===== config.mk =====
export PLATFORM = ihp-sg13g2
export DESIGN_NAME = perf_counter_unit_flat
export DESIGN_NICKNAME = d
export VERILOG_FILES = /design/src/rtl/perf_counter_unit_pkg.sv /design/src/rtl/perf_counter_unit_if.sv /design/src/rtl/perf_counter_unit_slice.sv /design/src/rtl/perf_counter_unit.sv /design/src/flat_wrapper.sv
export SDC_FILE = /design/constraint.sdc
export NUM_CORES = 1
export LEC_CHECK = 0
export CAP_MARGIN = 20
export CORE_ASPECT_RATIO = 1.1
export CORE_MARGIN = 35
export CORE_UTILIZATION = 60
export DETAILED_ROUTE_END_ITERATION = 10
export DONT_BUFFER_PORTS = 1
export GPL_TIMING_DRIVEN = 0
export PLACE_DENSITY = 0.88
export SLEW_MARGIN = 20
export SYNTH_ARGS = -nofsm -noshare
export SYNTH_HDL_FRONTEND = slang
export SYNTH_SLANG_ARGS = --single-unit

===== constraint.sdc =====
create_clock -name clk_i -period 3.15 [get_ports clk_i]
set_clock_uncertainty 0.15 [all_clocks]
set_input_delay 0.1575 -clock clk_i [delete_from_list [all_inputs] [get_ports clk_i]]
set_output_delay 0.1575 -clock clk_i [all_outputs]
set_load 0.05 [all_outputs]

===== src/rtl/perf_counter_unit_pkg.sv =====
// Shared register offsets and control-field layout for the performance counter unit.
package perf_counter_unit_pkg;

  // Per-counter word offsets within a 4-word counter block.
  localparam int unsigned PCU_EVSEL    = 0;
  localparam int unsigned PCU_CTRL     = 1;
  localparam int unsigned PCU_COUNT_LO = 2;
  localparam int unsigned PCU_COUNT_HI = 3;

  // Global word offsets, placed after the last counter block.
  localparam int unsigned PCU_OVF   = 0;
  localparam int unsigned PCU_GCTRL = 1;

  typedef struct packed {
    logic irq_en;
    logic enable;
  } pcu_ctrl_t;

endpackage


===== src/rtl/perf_counter_unit_if.sv =====
// 32-bit control-register port of the performance counter unit.
interface perf_counter_unit_if #(
  parameter int unsigned AddrWidth = 8
) ();
  logic                 write_en;
  logic                 read_en;
  logic [AddrWidth-1:0] address;
  logic [31:0]          write_data;
  logic [31:0]          read_data;

  modport master (output write_en, read_en, address, write_data, input read_data);
  modport slave  (input write_en, read_en, address, write_data, output read_data);
endinterface


===== src/rtl/perf_counter_unit_slice.sv =====
// One programmable counter: event select, control, count with wrap, and the hi-half read shadow.
module perf_counter_unit_slice
  import perf_counter_unit_pkg::*;
#(
  parameter int unsigned NumEvents    = 35,
  parameter int unsigned CounterWidth = 48,
  parameter int unsigned EvselWidth   = 6
) (
  input  logic                  clk_i,
  input  logic                  rst_i,
  input  logic [NumEvents-1:0]  evt_i,
  input  logic                  freeze_i,
  input  logic                  clear_i,
  input  logic                  wr_evsel_i,
  input  logic                  wr_ctrl_i,
  input  logic                  wr_lo_i,
  input  logic                  wr_hi_i,
  input  logic [31:0]           wdata_i,
  input  logic                  rd_lo_i,
  output logic [EvselWidth-1:0] evsel_o,
  output pcu_ctrl_t             ctrl_o,
  output logic [31:0]           count_lo_o,
  output logic [31:0]           shadow_o,
  output logic                  ovf_set_o
);

  localparam int unsigned HiWidth  = CounterWidth - 32;
  localparam int unsigned EvPadLen = 2 ** EvselWidth;

  logic [EvselWidth-1:0]   evsel_q, evsel_d;
  pcu_ctrl_t               ctrl_q, ctrl_d;
  logic [CounterWidth-1:0] count_q, count_d;
  logic [31:0]             shadow_q, shadow_d;
  logic [EvPadLen-1:0]     evt_pad;
  logic                    inc;

  // Padding with zeros makes out-of-range selects read as "no event".
  assign evt_pad = EvPadLen'(evt_i);
  assign inc     = ctrl_q.enable & ~freeze_i & evt_pad[evsel_q];

  always_comb begin
    evsel_d   = wr_evsel_i ? wdata_i[EvselWidth-1:0] : evsel_q;
    ctrl_d    = wr_ctrl_i ? pcu_ctrl_t'(wdata_i[1:0]) : ctrl_q;
    shadow_d  = rd_lo_i ? 32'(count_q[CounterWidth-1:32]) : shadow_q;
    count_d   = count_q;
    ovf_set_o = 1'b0;
    if (clear_i) begin
      count_d = '0;
    end else if (wr_lo_i) begin
      count_d = CounterWidth'(wdata_i);
    end else if (wr_hi_i) begin
      count_d = {wdata_i[HiWidth-1:0], count_q[31:0]};
    end else if (inc) begin
      count_d   = count_q + 1'b1;
      ovf_set_o = &count_q;
    end
  end

  always_ff @(posedge clk_i) begin
    if (rst_i) begin
      evsel_q  <= '0;
      ctrl_q   <= '0;
      count_q  <= '0;
      shadow_q <= '0;
    end else begin
      evsel_q  <= evsel_d;
      ctrl_q   <= ctrl_d;
      count_q  <= count_d;
      shadow_q <= shadow_d;
    end
  end

  assign evsel_o    = evsel_q;
  assign ctrl_o     = ctrl_q;
  assign count_lo_o = count_q[31:0];
  assign shadow_o   = shadow_q;

endmodule


===== src/rtl/perf_counter_unit.sv =====
// Programmable performance counters: address decode, read mux, overflow status, global control, irq.
module perf_counter_unit
  import perf_counter_unit_pkg::*;
#(
  parameter int unsigned NumEvents    = 35,
  parameter int unsigned NumCounters  = 4,
  parameter int unsigned CounterWidth = 48,
  parameter int unsigned CrAddrWidth  = 8
) (
  input  logic                 clk_i,
  input  logic                 rst_i,
  input  logic [NumEvents-1:0] perf_event_i,
  perf_counter_unit_if.slave   cr,
  output logic                 overflow_irq_o
);

  localparam int unsigned EvselWidth = (NumEvents > 1) ? $clog2(NumEvents) : 1;
  localparam int unsigned GlobalBase = 4 * NumCounters;

  logic [NumEvents-1:0]   evt_q;
  logic                   freeze_q, freeze_d;
  logic [NumCounters-1:0] ovf_q, ovf_d, ovf_set, irq_en_vec;
  logic                   irq_q, irq_d;
  logic [31:0]            rdata_q, rdata_d, rd_word;

  logic [CrAddrWidth-1:0] addr;
  int unsigned            addr_int, slot;
  logic [1:0]             offset;
  logic                   wr_ovf, wr_gctrl, clear_all;

  logic [EvselWidth-1:0]  evsel    [NumCounters];
  pcu_ctrl_t              ctrl     [NumCounters];
  logic [31:0]            count_lo [NumCounters];
  logic [31:0]            shadow   [NumCounters];

  assign addr      = cr.address;
  assign addr_int  = 32'(addr);
  assign slot      = addr_int >> 2;
  assign offset    = addr[1:0];
  assign wr_ovf    = cr.write_en && (addr_int == GlobalBase + PCU_OVF);
  assign wr_gctrl  = cr.write_en && (addr_int == GlobalBase + PCU_GCTRL);
  assign clear_all = wr_gctrl && cr.write_data[1];

  for (genvar i = 0; i < NumCounters; i++) begin : g_slice
    logic sel;
    assign sel = (slot == i);

    perf_counter_unit_slice #(
      .NumEvents   (NumEvents),
      .CounterWidth(CounterWidth),
      .EvselWidth  (EvselWidth)
    ) u_slice (
      .clk_i     (clk_i),
      .rst_i     (rst_i),
      .evt_i     (evt_q),
      .freeze_i  (freeze_q),
      .clear_i   (clear_all),
      .wr_evsel_i(cr.write_en && sel && (offset == 2'(PCU_EVSEL))),
      .wr_ctrl_i (cr.write_en && sel && (offset == 2'(PCU_CTRL))),
      .wr_lo_i   (cr.write_en && sel && (offset == 2'(PCU_COUNT_LO))),
      .wr_hi_i   (cr.write_en && sel && (offset == 2'(PCU_COUNT_HI))),
      .wdata_i   (cr.write_data),
      .rd_lo_i   (cr.read_en && sel && (offset == 2'(PCU_COUNT_LO))),
      .evsel_o   (evsel[i]),
      .ctrl_o    (ctrl[i]),
      .count_lo_o(count_lo[i]),
      .shadow_o  (shadow[i]),
      .ovf_set_o (ovf_set[i])
    );

    assign irq_en_vec[i] = ctrl[i].irq_en;
  end

  always_comb begin
    rd_word = '0;
    if (slot < NumCounters) begin
      for (int i = 0; i < NumCounters; i++) begin
        if (slot == 32'(i)) begin
          case (offset)
            2'(PCU_EVSEL):    rd_word = 32'(evsel[i]);
            2'(PCU_CTRL):     rd_word = 32'(ctrl[i]);
            2'(PCU_COUNT_LO): rd_word = count_lo[i];
            2'(PCU_COUNT_HI): rd_word = shadow[i];
            default:          rd_word = '0;
          endcase
        end
      end
    end else if (addr_int == GlobalBase + PCU_OVF) begin
      rd_word = 32'(ovf_q);
    end else if (addr_int == GlobalBase + PCU_GCTRL) begin
      rd_word = {31'b0, freeze_q};
    end
  end

  // A fresh wrap outranks a simultaneous write-1-to-clear of the same bit.
  always_comb begin
    rdata_d  = cr.read_en ? rd_word : rdata_q;
    freeze_d = wr_gctrl ? cr.write_data[0] : freeze_q;
    ovf_d    = (ovf_q & ~(wr_ovf ? cr.write_data[NumCounters-1:0] : '0)) | ovf_set;
    irq_d    = |(ovf_q & irq_en_vec);
  end

  always_ff @(posedge clk_i) begin
    if (rst_i) begin
      evt_q    <= '0;
      freeze_q <= 1'b0;
      ovf_q    <= '0;
      irq_q    <= 1'b0;
      rdata_q  <= '0;
    end else begin
      evt_q    <= perf_event_i;
      freeze_q <= freeze_d;
      ovf_q    <= ovf_d;
      irq_q    <= irq_d;
      rdata_q  <= rdata_d;
    end
  end

  assign cr.read_data   = rdata_q;
  assign overflow_irq_o = irq_q;

endmodule


===== src/flat_wrapper.sv =====
// flat-port wrapper written by rule: the top's interface ports become plain ports
module perf_counter_unit_flat import perf_counter_unit_pkg::*;
#(
  parameter int unsigned NumEvents    = 35,
  parameter int unsigned NumCounters  = 4,
  parameter int unsigned CounterWidth = 48,
  parameter int unsigned CrAddrWidth  = 8
)
  (clk_i, rst_i, perf_event_i, overflow_irq_o, cr_write_en, cr_read_en, cr_address, cr_write_data, cr_read_data);
  perf_counter_unit_if #(.AddrWidth(8)) cr_i ();
  input  logic clk_i;
  input  logic rst_i;
  input  logic [NumEvents-1:0] perf_event_i;
  output logic overflow_irq_o;
  input wire logic [$bits(cr_i.write_en)-1:0] cr_write_en;
  input wire logic [$bits(cr_i.read_en)-1:0] cr_read_en;
  input wire logic [$bits(cr_i.address)-1:0] cr_address;
  input wire logic [$bits(cr_i.write_data)-1:0] cr_write_data;
  output wire logic [$bits(cr_i.read_data)-1:0] cr_read_data;
  assign cr_i.write_en = cr_write_en;
  assign cr_i.read_en = cr_read_en;
  assign cr_i.address = cr_address;
  assign cr_i.write_data = cr_write_data;
  assign cr_read_data = cr_i.read_data;
  perf_counter_unit #(.NumEvents(NumEvents), .NumCounters(NumCounters), .CounterWidth(CounterWidth), .CrAddrWidth(CrAddrWidth)) u_core (.clk_i(clk_i), .rst_i(rst_i), .perf_event_i(perf_event_i), .cr(cr_i), .overflow_irq_o(overflow_irq_o));
endmodule

== After elaboration in Yosys (flattened, before gate mapping) ==
Index checks and enable logic that the tools add are counted.

* Output and inout port bits: 33
* Latch bits: 0
* Logic and storage cells: 166
* Flip-flop bits (word level): 361
* Input bits: 79
* RAM bits: 0
* Memories: 0
* ROM bits: 0

* Reduce and logical (&&, ||, !) cells: 55
* Equal/unequal tests: 12
* Mux-type cells: 48
* Shift-type cells: 0
* Magnitude comparators: 5
* Add/sub/neg operators: 4
* Multipliers: 0
* Divide/modulo/power cells: 0
* Bitwise gates (word level): 13

{| class="wikitable"
|+ Operators with widths
! cell !! number
|-
| $pmux W32 S4 || 4
|-
| $mux W48 || 8
|-
| $mux W32 || 10
|-
| $add A48 B1 Y48 const B || 4
|-
| $reduce_and A48 Y1 || 4
|-
| $logic_not A32 Y1 || 1
|-
| $logic_and A1 B1 Y1 || 31
|-
| $lt A6 B7 Y1 const B || 4
|-
| $bmux W1 S6 || 4
|-
| $mux W1 || 21
|-
| $eq A8 B5 Y1 const B || 2
|-
| $reduce_bool A2 Y1 || 8
|-
| $eq A6 B2 Y1 const B || 2
|-
| $reduce_or A3 Y1 || 4
|-
| $and A1 B1 Y1 || 8
|-
| $and A4 B4 Y4 || 2
|-
| $ne A2 B2 Y1 const B || 4
|-
| $reduce_and A2 Y1 || 4
|-
| $eq A6 B1 Y1 const B || 1
|-
| $lt A6 B3 Y1 const B || 1
|-
| $eq A2 B2 Y1 const B || 2
|-
| $mux W4 || 1
|-
| $not A4 Y4 || 1
|-
| $or A4 B4 Y4 || 1
|-
| 5 further kinds || 5
|}

== Longest topological paths before layout ==
Gate-level depths: netlist of run 1.

* Word-level depth: 8
* Mapped depth: 13
* Depth with buffers taken out: 7

== Modules after synthesis ==
A second synthesis of run 1 with hierarchy kept.

* Cells, all modules: 3,480
* Area total of the unflattened synthesis: 49,365.0 µm²

{| class="wikitable"
|+ Modules (own cells, without submodules)
! module !! times used !! cells each !! sequential area each (µm²) !! area each (µm²)
|-
| perf_counter_unit_slice at u_core.g_slice[0].u_slice ... || 3 || 726 || 3,527.2 || 10,009.2
|-
| perf_counter_unit_slice at u_core.g_slice[3].u_slice || 1 || 715 || 3,527.2 || 9,902.6
|-
| perf_counter_unit || 1 || 587 || 3,576.2 || 9,434.9
|}

== Least setup slack after synthesis of run 1 ==
No wires, ideal clock.

* Path kind: reg-to-reg
* Start: register u_core.g_slice[2].u_slice.count_q[3]
* End: register u_core.g_slice[2].u_slice.count_q[36]
* Data arrival time: 1.501 ns
* Clock period less this slack: 1.772 ns
* Required time: 2.878 ns
* Slack: 1.378 ns
* Path buffers: 6
* Stages on the path, launching flop included: 14
* Setup time: 0.122 ns
* Cells stage by stage: dfrbpq_1 buf_8 nand4_1 buf_4 nor4_2 buf_8 nand4_1 buf_4 nor3_2 nand4_1 buf_4 buf_16 or4_1 nand4_1

* Longest elaborated chain between the ends: 3

{| class="wikitable"
|+ RTL lines
! element !! line !! source
|-
| start, declared || perf_counter_unit_slice.sv:32 || <nowiki>logic [CounterWidth-1:0] count_q, count_d;</nowiki>
|-
| start signal, assigned || perf_counter_unit_slice.sv:68 || <nowiki>count_q <= count_d;</nowiki>
|-
| $add A48 B1 Y48 || perf_counter_unit_slice.sv:54 || <nowiki>count_d = count_q + 1'b1;</nowiki>
|-
| $mux W48 || perf_counter_unit_slice.sv:53 || <nowiki>end else if (inc) begin</nowiki>
|-
| $mux W48 || perf_counter_unit_slice.sv:51 || <nowiki>end else if (wr_hi_i) begin</nowiki>
|}

Every way passes these cells. The select of a mux whose other input is x is not followed.
A chain may end at the register's enable or synchronous reset.

== Worst setup path in the final report of run 1 ==
* Start: register u_core.g_slice[2].u_slice.evsel_q[1]
* End: register u_core.g_slice[2].u_slice.count_q[28]

* Longest elaborated chain between the ends: 5

{| class="wikitable"
|+ RTL lines
! element !! line !! source
|-
| start, declared || perf_counter_unit_slice.sv:30 || <nowiki>logic [EvselWidth-1:0] evsel_q, evsel_d;</nowiki>
|-
| start signal, assigned || perf_counter_unit_slice.sv:66 || <nowiki>evsel_q <= evsel_d;</nowiki>
|-
| $bmux W1 S6 || perf_counter_unit_slice.sv:39 || <nowiki>assign inc = ctrl_q.enable & ~freeze_i & evt_pad[evsel_q];</nowiki>
|-
| $mux W1 (implied by the code) || perf_counter_unit_slice.sv:39 ||
|-
| $and A1 B1 Y1 || perf_counter_unit_slice.sv:39 ||
|-
| $reduce_bool A2 Y1 (no line) || n/a ||
|-
| $reduce_and A2 Y1 (no line) || n/a ||
|}

Every way passes these cells. The select of a mux whose other input is x is not followed.

==> impl_metrics.yaml, run 1 <==
run_status:
  status: "complete, no violations"
detailed_routing:
  drtAntennaViolNets: 0
  vias_per_cell: 7.41
  vias: 27300
  wl_metal4_mm: 26.0
  wl_mm: 144
  wl_metal2_mm: 55.0
  metal3_length_mm: 58.3
  drt-initial-drc-count: 3755
  routedWlPerCell_um: 39.0
  dr.pass1.iters: 5
  drc: 0
timing:
  fin_crit_ps: 3080
  period_share: 0.978
  clock.fmax_mhz: 325
  drv_slew: 0
  max-slew-margin-rel: 0.789
  hold_violations: 0
  finalSetupViolCount: 0
  worst_pin_slew_ps: 529
  rsz0062_at_grt: "false"
  drv_fanout: 0
  tns_ps: 0
setup_path:
  critPathLaunchType: "flop"
  crit_type: "flop to flop"
  worst_r2r_path_depth: 17
  slowest_delay_ps: 280
  path_cells: "buf_8, buf_2, buf_8, buf_1, a21oi_1, mux4_1, a221oi_1, buf_2, buf_4, buf_2, nand3_1, buf_4, buf_1, buf_4, buf_1, a22oi_1, a21oi_1"
  cp.arrival_ps: 3090
  crit_fanout: 8
  cp-end-kind: "flop"
  slowest_stage: "mux4_1"
  required_ps: 3160
synthesis:
  synth_seq_area_share: 0.397
  ys_types: 38
  synthesis.yosys.warnings: 1
  netlist.area_leader.share: 0.397
  netlist_area_mm2: 0.0445
  yosysMostFrequentCell: "dfrbpq_1"
  synth-seq-cells: 361
  avgSynthCellArea_um2: 14.8
  synth_top_area_cell: "dfrbpq_1"
  synth_cells: 3009
  ys_top_cells_by_area: "dfrbpq_1 (40%), nand2_1 (5.6%), a21oi_1 (4.4%), a22oi_1 (4.3%), nand3_1 (4.1%)"
  synth_ff_type: "dfrbpq_1"
  ys_top_cells_by_count: "dfrbpq_1 (361), nand2_1 (341), buf_1 (228)"
global_routing:
  grt_antenna_before_repair: 5
  grtUsageTotal: 0.154
  grt_pass1_vias: 24800
  grt_pass1_wl_mm: 203
  grt_max_degree: 11
  grt_overflow: 0
final_layout:
  syn2layout_area_growth_pct: 17.1
  stdcell_count: 3685
  finalNetCount: 3757
  drive_gt1_frac: 0.101
  nFillCells: 3181
floorplanning:
  core_area_mm2: 0.0725
  num_rows: 74
  start_util: 0.614
  die_area_mm2: 0.117
  fp.dieW_um: 330
  die_h_um: 356
  io-pin-count: 112
  tap_cells: 0
power_and_ir_drop:
  p_seq_frac: 0.570
  power.density_mw_per_mm2: 216
  switching_share: 0.177
  combPwrFrac: 0.062
  p_leak_nw: 1620
  power.internal_w: 0.00925
  p_switching_w: 0.00198
  vdd_drop_max_v: 0.00712
  clkPwrFrac: 0.368
place:
  dp_hpwl_mm: 114
  io_buffers: 0
  gp_congestion: 0.614
  dp_cells: 3564
cts:
  clkTransAtPathRegs_ps: 30
  cts_buffers: 55
  cts_num_sinks: 361
  clkLatencyLatePin_ps: 290
  cts_max_path_buffers: 3
  htreeDepth: 3
  cts-root-buf: "buf_16"
  tritoncts: "built"
  cts_setup_buffers: 0
run:
  drv_cap: 0
worst_hold_path:
  hold-path-cell-count: 3
  min_path_type: "input port to flop"
==> placed cells by master (no fill, tap or decap), types with 33 or more instances in the layout <==
cell           count
mux2_1            63
and2_1            46
and3_1            43
nor2b_1           81
nand2_1          341
dlygate4sd3_1     54
nor4_1            45
nand3_1          200
buf_2            155
or4_1             39
nor3_1           131
dfrbpq_1         361
o21ai_1          161
buf_4             85
a22oi_1          175
nand4_1          118
tiehi            361
buf_1            424
nor2_1           164
inv_1             73
a21oi_1          216
mux4_1            33
buf_16            59
==> power by group through the flow <==
stage                     clock (W)  sequential, W  combinational [W]
final                       0.00414        0.00640           0.000699
after detailed placement          0        0.00645           0.000598
after floorplan                   0        0.00643           0.000384
after global routing        0.00427        0.00641           0.000736
after CTS                   0.00409        0.00640           0.000657
after global placement            0        0.00645           0.000532
==> sequential cells by signal, indices dropped and copies added, names as in the netlist <==
name	count
u_core.cr.read_data	32
u_core.overflow_irq_o	1
u_core.g_slice.u_slice.shadow_o	64
u_core.evt_q	35
u_core.g_slice.u_slice.evsel_o	24
u_core.g_slice.u_slice.count_q	192
u_core.g_slice.u_slice.ctrl_o	8
u_core.ovf_q	4
u_core.freeze_q	1
==> layer usage <==
metal | up-vias | track usage | share of wire
Metal5 | - | 0.0109 | 0.031
Metal1 | 11900 | - | -
Metal4 | 299 | 0.0526 | 0.18
Metal3 | 2858 | 0.229 | 0.41
Metal2 | 12300 | 0.338 | 0.38
==> kinds of logic (layout without fill, tap and decap cells) <==
group,Yosys count,after routing,synth area share
and+or+nand+nor,1364,1364,0.287
DFF,361,361,0.397
other,1,366,0.000163
buffers and inverters,565,876,0.119
AOI/OAI and AO/OA,596,596,0.133
muxes,96,96,0.0539
xor gates and xnor gates,26,26,0.00848
==> layout make-up <==
type / instances / area (um2) / share of cell area
diodes: 5 / 27.2 / 0.000522
plain buffers: 492 / 4910 / 0.0943
clock buffers: 58 / 2630 / 0.0505
clock inverters: 1 / 5.44 / 0.000104
inverters: 73 / 399 / 0.00766
multi-input cells: 2082 / 21500 / 0.413
flip-flops and latches: 361 / 17700 / 0.339
tie cells: 361 / 2620 / 0.0503
repair buffers: 252 / 2320 / 0.0446
==> worst paths after layout <==
path | startpoint | slack (ps) | endpoint
setup / recovery | u_core.g_slice[2].u_slice.evsel_o[1] | 70 | u_core.g_slice[2].u_slice.count_q[28]
hold / removal | cr_write_data[0] | 60 | u_core.g_slice[0].u_slice.ctrl_o[0]
setup reg to reg | u_core.g_slice[2].u_slice.evsel_o[1] | 70 | u_core.g_slice[2].u_slice.count_q[28]
hold reg to reg | u_core.g_slice[3].u_slice.shadow_o[12] | 150 | u_core.g_slice[3].u_slice.shadow_o[12]
==> stage by stage <==
step                       util  total power, W  setup slack, ps  cell area (um2)  hold WS, ps
final                     0.719          0.0112             69.3            52100         58.2
after detailed placement  0.669         0.00705              153            48500         99.1
after global routing      0.719          0.0114             81.4            52100         14.8
after global placement    0.650         0.00698             1040            47100         98.8
after floorplan               -         0.00682             1380            47100         97.6
after CTS                 0.718          0.0112              160            52100         4.25
==> critical path: cells and delay by family, from the launching register on <==
family / cells / cell delay, ps
buffers and inverters: 11 / 1600
flip-flops: 1 / 190
multiplexers: 1 / 280
AND/OR/NAND/NOR: 1 / 110
AO/OA/AOI/OAI: 4 / 620
==> repair_timing <==
action                                 CTS  global route
endpoints found under the hold margin   96             0
gates resized for setup                  0             2
hold buffers                            54             0
setup endpoints to repair                0            11
No activity file was read; power rests on OpenSTA's default activity.
==> inputs of run 2 (changes only) <==
ABC_CLOCK_PERIOD_IN_PS = 3150   (was unset)
CTS_BUF_LIST = sg13g2_buf_8   (was unset)
==> run 2 against run 1 <==
Against the previous run:
- via count shrank 1.1%
- setup slack better by 56 ps
- flip-flop and latch count unchanged
- cell count is essentially flat
- worst hold slack got worse by 19 ps
- register-to-register slack gained 60 ps
- largest power group unchanged
- highest routed layer unchanged
==> impl_metrics.yaml, run 2 (synthesis gave the netlist of run 1 again) <==
detailed_routing:
  drt-initial-drc-count: 3447
  dr.pass1.iters: 5
  vias: 27000
  drc: 0
  vias_per_cell: 7.32
  drtAntennaViolNets: 0
  wl_mm: 141
  routedWlPerCell_um: 38.4
setup_path:
  reg2reg_to: "u_core.g_slice[2].u_slice.count_q[28]"
  r2r_slack_ps: 130
  required_ps: 3200
  critPathLaunchType: "flop"
  cp-end-kind: "flop"
  crit_fanout: 8
  worst_r2r_path_depth: 17
  cp.arrival_ps: 3070
  rr_startpoint: "u_core.g_slice[2].u_slice.evsel_o[1]"
  worstSetupStartpoint: "u_core.g_slice[2].u_slice.evsel_o[1]"
  crit_type: "flop to flop"
cts:
  clkTransAtPathRegs_ps: 30
  cts_buffers: 55
  cts-root-buf: "buf_8"
  htreeDepth: 3
  tritoncts: "built"
  clkLatencyLatePin_ps: 320
  cts_max_path_buffers: 3
  cts_num_sinks: 361
floorplanning:
  core_area_mm2: 0.0725
  fp.dieW_um: 330
  io-pin-count: 112
  num_rows: 74
  die_area_mm2: 0.117
  start_util: 0.614
  tap_cells: 0
  die_h_um: 356
global_routing:
  grt_antenna_before_repair: 2
  grt_overflow: 0
  grt_pass1_wl_mm: 200
  grt_pass1_vias: 24600
  grt_max_degree: 11
  grtUsageTotal: 0.151
power_and_ir_drop:
  combPwrFrac: 0.072
  clkPwrFrac: 0.266
  p_leak_nw: 1640
  p_seq_frac: 0.662
  power.internal_w: 0.00790
  p_switching_w: 0.00175
  switching_share: 0.181
  power.density_mw_per_mm2: 190
  vdd_drop_max_v: 0.00501
final_layout:
  final_cell_area_mm2: 0.0509
  nFillCells: 3355
  stdcell_count: 3686
  syn2layout_area_growth_pct: 14.3
  largest_reg_flops: 192
  drive_gt1_frac: 0.101
  layout_commonest_cell: "buf_1"
  most-common-layout-cells: "buf_1 (425), dfrbpq_1 (361), tiehi (361)"
  finalNetCount: 3760
  regMostFlops: "u_core.g_slice.u_slice.count_q"
timing:
  tns_ps: 0
  finalSetupViolCount: 0
  fin_crit_ps: 3020
  drv_slew: 0
  worst_pin_slew_ps: 563
  hold_violations: 0
  drv_fanout: 0
  period_share: 0.960
  rsz0062_at_grt: "false"
  max-slew-margin-rel: 0.775
  clock.fmax_mhz: 331
  whs_ps: 39.6
worst_hold_path:
  hold_start: "cr_write_data[4]"
  min_to: "u_core.g_slice[2].u_slice.evsel_o[4]"
  hold-path-cell-count: 3
  min_path_type: "input port to flop"
place:
  io_buffers: 0
  gp_congestion: 0.614
  dp_cells: 3564
  placed_area_mm2: 0.0485
  dp_hpwl_mm: 114
run_status:
  status: "complete, no violations"
run:
  drv_cap: 0
run 2: cell types whose count changed in the layout (fill, tap and decap cells not counted):
cell / change
dlygate4sd3_1: +3
buf_8: +57
buf_1: +1
inv_8: +1
antennanp: -2
buf_2: -1
buf_16: -58
run 2: layout make-up:
type	instances	area [um2]	share of cell area
Timing Repair Buffer	255	2370	0.0466
Buffer	492	4910	0.0965
Antenna cell	3	16.3	0.000321
Clock buffer	57	1340	0.0264
Sequential cell	361	17700	0.348
Clock inverter	2	23.6	0.000464
Multi-Input combinational cell	2082	21500	0.423
Tie cell	361	2620	0.0515
Inverter	73	399	0.00785
run 2: how the worst max path moves through the flow:
| stage | endpoint | slack [ps] | cells past startpoint |
|---|---|---|---|
| 6_report | u_core.g_slice[2].u_slice.count_q[28] | 130 | 17 |
| 5_1_grt | u_core.g_slice[0].u_slice.count_q[2] | 60 | 14 |
| 4_1_cts | u_core.g_slice[2].u_slice.count_q[28] | 150 | 17 |
| 3_5_place_dp | u_core.g_slice[2].u_slice.count_q[28] | 150 | 17 |
| 3_3_place_gp | u_core.g_slice[3].u_slice.count_q[8] | 1040 | 11 |
| 2_1_floorplan | u_core.g_slice[2].u_slice.count_q[36] | 1380 | 13 |
run 2: repair_timing:
item,4_1_cts,5_1_grt
gates resized for setup,0,1
setup buffers,0,0
endpoints found under the setup margin,0,2
endpoints found under the hold margin,102,0
hold buffers,57,0
run 2: critical path, cell delays in order, from the launching register on:
cell and delay (ps):
dfrbpq_1 190, buf_8 80, buf_2 160, buf_8 120
buf_1 160, a21oi_1 100, mux4_1 220, a221oi_1 170
buf_2 160, buf_4 120, buf_1 230, nand3_1 140
buf_4 120, buf_1 200, buf_4 140, buf_1 190
a22oi_1 150, a21oi_1 100
run 2: per-stage QoR:
stage          setup slack, ps  utilization  power [W]
3_5_place_dp               153        0.669    0.00705
3_3_place_gp              1040        0.650    0.00698
4_1_cts                    153        0.701    0.00958
2_1_floorplan             1380            -    0.00682
6_report                   125        0.702    0.00965
5_1_grt                   63.3        0.702    0.00983
run 2: power by group through the flow:
stage | combinational, W | sequential [W] | clock [W]
after global placement | 0.000532 | 0.00645 | 0
final | 0.000697 | 0.00639 | 0.00257
after global routing | 0.000734 | 0.00639 | 0.00271
after CTS | 0.000657 | 0.00639 | 0.00253
after floorplan | 0.000384 | 0.00643 | 0
after detailed placement | 0.000598 | 0.00645 | 0
run 2: routing by layer:
metal,wire [um],vias up,track usage
Metal5,3970,-,0.0101
Metal2,54500,12200,0.331
Metal4,24800,255,0.0497
Metal1,-,11900,-
Metal3,58200,2714,0.227
==> inputs of run 3 (changes only) <==
CAP_MARGIN = 5   (was 20)
CORE_MARGIN = 30   (was 35)
==> run 3 against run 2 <==
Against the previous run:
- count of clock-buffer cells in the layout did not move
- first-iteration DRC count fell by 2.3%
- routed wire length fell by 2.7%
- non-clock buffer count fell by 5
- sequential power barely moved
- register-to-register slack got worse by 50 ps
- global-route usage rose by 0.55 points
- die area fell by 5.8%
- highest routed layer unchanged
==> impl_metrics.yaml, run 3 (synthesis gave the netlist of run 1 again) <==
final_layout:
  multi_input_area_mm2: 0.0215
  finalNetCount: 3755
  regArea_mm2: 0.0177
  regMostFlops: "u_core.g_slice.u_slice.count_q"
  postLayoutCoreUtil: 0.691
  syn2layout_area_growth_pct: 14.1
  largest_reg_flops: 192
  final_cell_area_mm2: 0.0508
  drive_gt1_frac: 0.101
  stdcell_count: 3682
  nFillCells: 3597
  layout_commonest_cell: "buf_1"
  most-common-layout-cells: "buf_1 (425), dfrbpq_1 (361), tiehi (361)"
detailed_routing:
  wl_mm: 138
  dr.pass1.iters: 6
  highest_layer: "Metal5"
  routedWlPerCell_um: 37.4
  vias: 26500
  drtAntennaViolNets: 0
  wl_metal4_mm: 24.6
  drc: 0
  wl_metal2_mm: 54.2
  drt-initial-drc-count: 3367
  vias_per_cell: 7.21
  metal3_length_mm: 56.4
worst_hold_path:
  min_to: "u_core.g_slice[2].u_slice.count_q[2]"
  hold-path-cell-count: 3
  hold_start: "cr_write_data[2]"
  min_path_type: "input port to flop"
power_and_ir_drop:
  vdd_drop_max_v: 0.00580
  p_leak_nw: 1670
  power.density_mw_per_mm2: 190
place:
  gp_congestion: 0.642
  dp_hpwl_mm: 109
  pre_cts_slack_ps: 96.3
  io_buffers: 0
  dp_cells: 3565
  placed_area_mm2: 0.0485
global_routing:
  grt_antenna_before_repair: 1
  grt_overflow: 0
  grtUsageTotal: 0.157
  grt_pass1_vias: 24300
  grt_pass1_wl_mm: 195
  grt_max_degree: 11
setup_path:
  crit_type: "flop to flop"
  crit_fanout: 8
  worst_r2r_path_depth: 14
  cp-end-kind: "flop"
  required_ps: 3190
  critPathLaunchType: "flop"
  rr_startpoint: "u_core.g_slice[0].u_slice.evsel_o[0]"
  reg2reg_to: "u_core.g_slice[0].u_slice.count_q[26]"
  cp.arrival_ps: 3110
  r2r_slack_ps: 70
timing:
  tns_ps: 0
  max-slew-margin-rel: 0.762
  drv_fanout: 0
  worst_pin_slew_ps: 597
  drv_slew: 0
  clock.fmax_mhz: 325
  hold_violations: 0
  period_share: 0.977
  worst_slack_ps: 73.2
  fin_crit_ps: 3080
  rsz0062_at_grt: "false"
  finalSetupViolCount: 0
cts:
  tritoncts: "built"
  cts_num_sinks: 361
  htreeDepth: 3
  cts_max_path_buffers: 3
  cts_setup_buffers: 0
  cts_buffers: 55
  clkTransAtPathRegs_ps: 40
  cts-root-buf: "buf_8"
  clkLatencyLatePin_ps: 340
floorplanning:
  start_util: 0.606
  tap_cells: 0
  num_rows: 75
  core_area_mm2: 0.0735
  die_h_um: 346
  io-pin-count: 112
  fp.dieW_um: 320
  die_area_mm2: 0.111
run:
  drv_cap: 0
run_status:
  status: "complete, no violations"
## run 3: routing by layer
layer | vias to the layer above | GRT usage
Metal5 | - | 0.00407
Metal4 | 268 | 0.0552
Metal3 | 2409 | 0.234
Metal2 | 12000 | 0.350
Metal1 | 11900 | -
## run 3: critical path, stage by stage, from the launching register on
cell      delay (ps)
dfrbpq_1         170
buf_4            100
buf_1            330
mux4_1           270
mux2_1           160
nor3_1            70
nor4_1           510
buf_2            250
a21oi_1           80
buf_4            100
buf_1            180
buf_8            130
buf_1            180
o21ai_1          150
a21oi_1           80
## run 3: worst max-delay path by stage
stage                                            end  slack [ps]  cells after the start                                  from
2_1_floorplan  u_core.g_slice[2].u_slice.count_q[36]        1380                     13  u_core.g_slice[2].u_slice.count_q[3]
3_3_place_gp    u_core.g_slice[0].u_slice.count_q[6]         970                     12  u_core.g_slice[0].u_slice.evsel_o[2]
3_5_place_dp   u_core.g_slice[2].u_slice.count_q[28]         100                     17  u_core.g_slice[2].u_slice.evsel_o[1]
4_1_cts        u_core.g_slice[2].u_slice.count_q[28]          70                     17  u_core.g_slice[2].u_slice.evsel_o[1]
5_1_grt        u_core.g_slice[2].u_slice.count_q[28]          20                     17  u_core.g_slice[2].u_slice.evsel_o[1]
6_report       u_core.g_slice[0].u_slice.count_q[26]          70                     14  u_core.g_slice[0].u_slice.evsel_o[0]
## run 3: cell type report
| class | instances | share of cell area |
|---|---|---|
| Tie cell | 361 | 0.0516 |
| Sequential cell | 361 | 0.348 |
| Antenna cell | 4 | 0.000429 |
| Buffer | 492 | 0.0967 |
| Clock inverter | 2 | 0.000464 |
| Multi-Input combinational cell | 2082 | 0.423 |
| Clock buffer | 57 | 0.0265 |
| Timing Repair Buffer | 250 | 0.0450 |
| Inverter | 73 | 0.00786 |
## run 3: timing repair
item | 4_1_cts | 5_1_grt
hold endpoints to repair | 95 | 0
setup endpoints to repair | 0 | 9
resized for setup | 0 | 1
hold buffers | 52 | 0
## run 3: per-stage QoR
step | hold slack [ps] | power (W)
global route | 2.21 | 0.00983
floorplan | 97.6 | 0.00682
global placement | 98.2 | 0.00699
CTS | 0.770 | 0.00958
finish | 35.6 | 0.00965
detailed placement | 99.3 | 0.00704
## run 3: where the power goes
group	total [W]	switching [W]	internal [W]
Combinational	0.000683	0.000460	0.000223
Clock	0.00258	0.00124	0.00134
Sequential	0.00638	0.0000510	0.00633
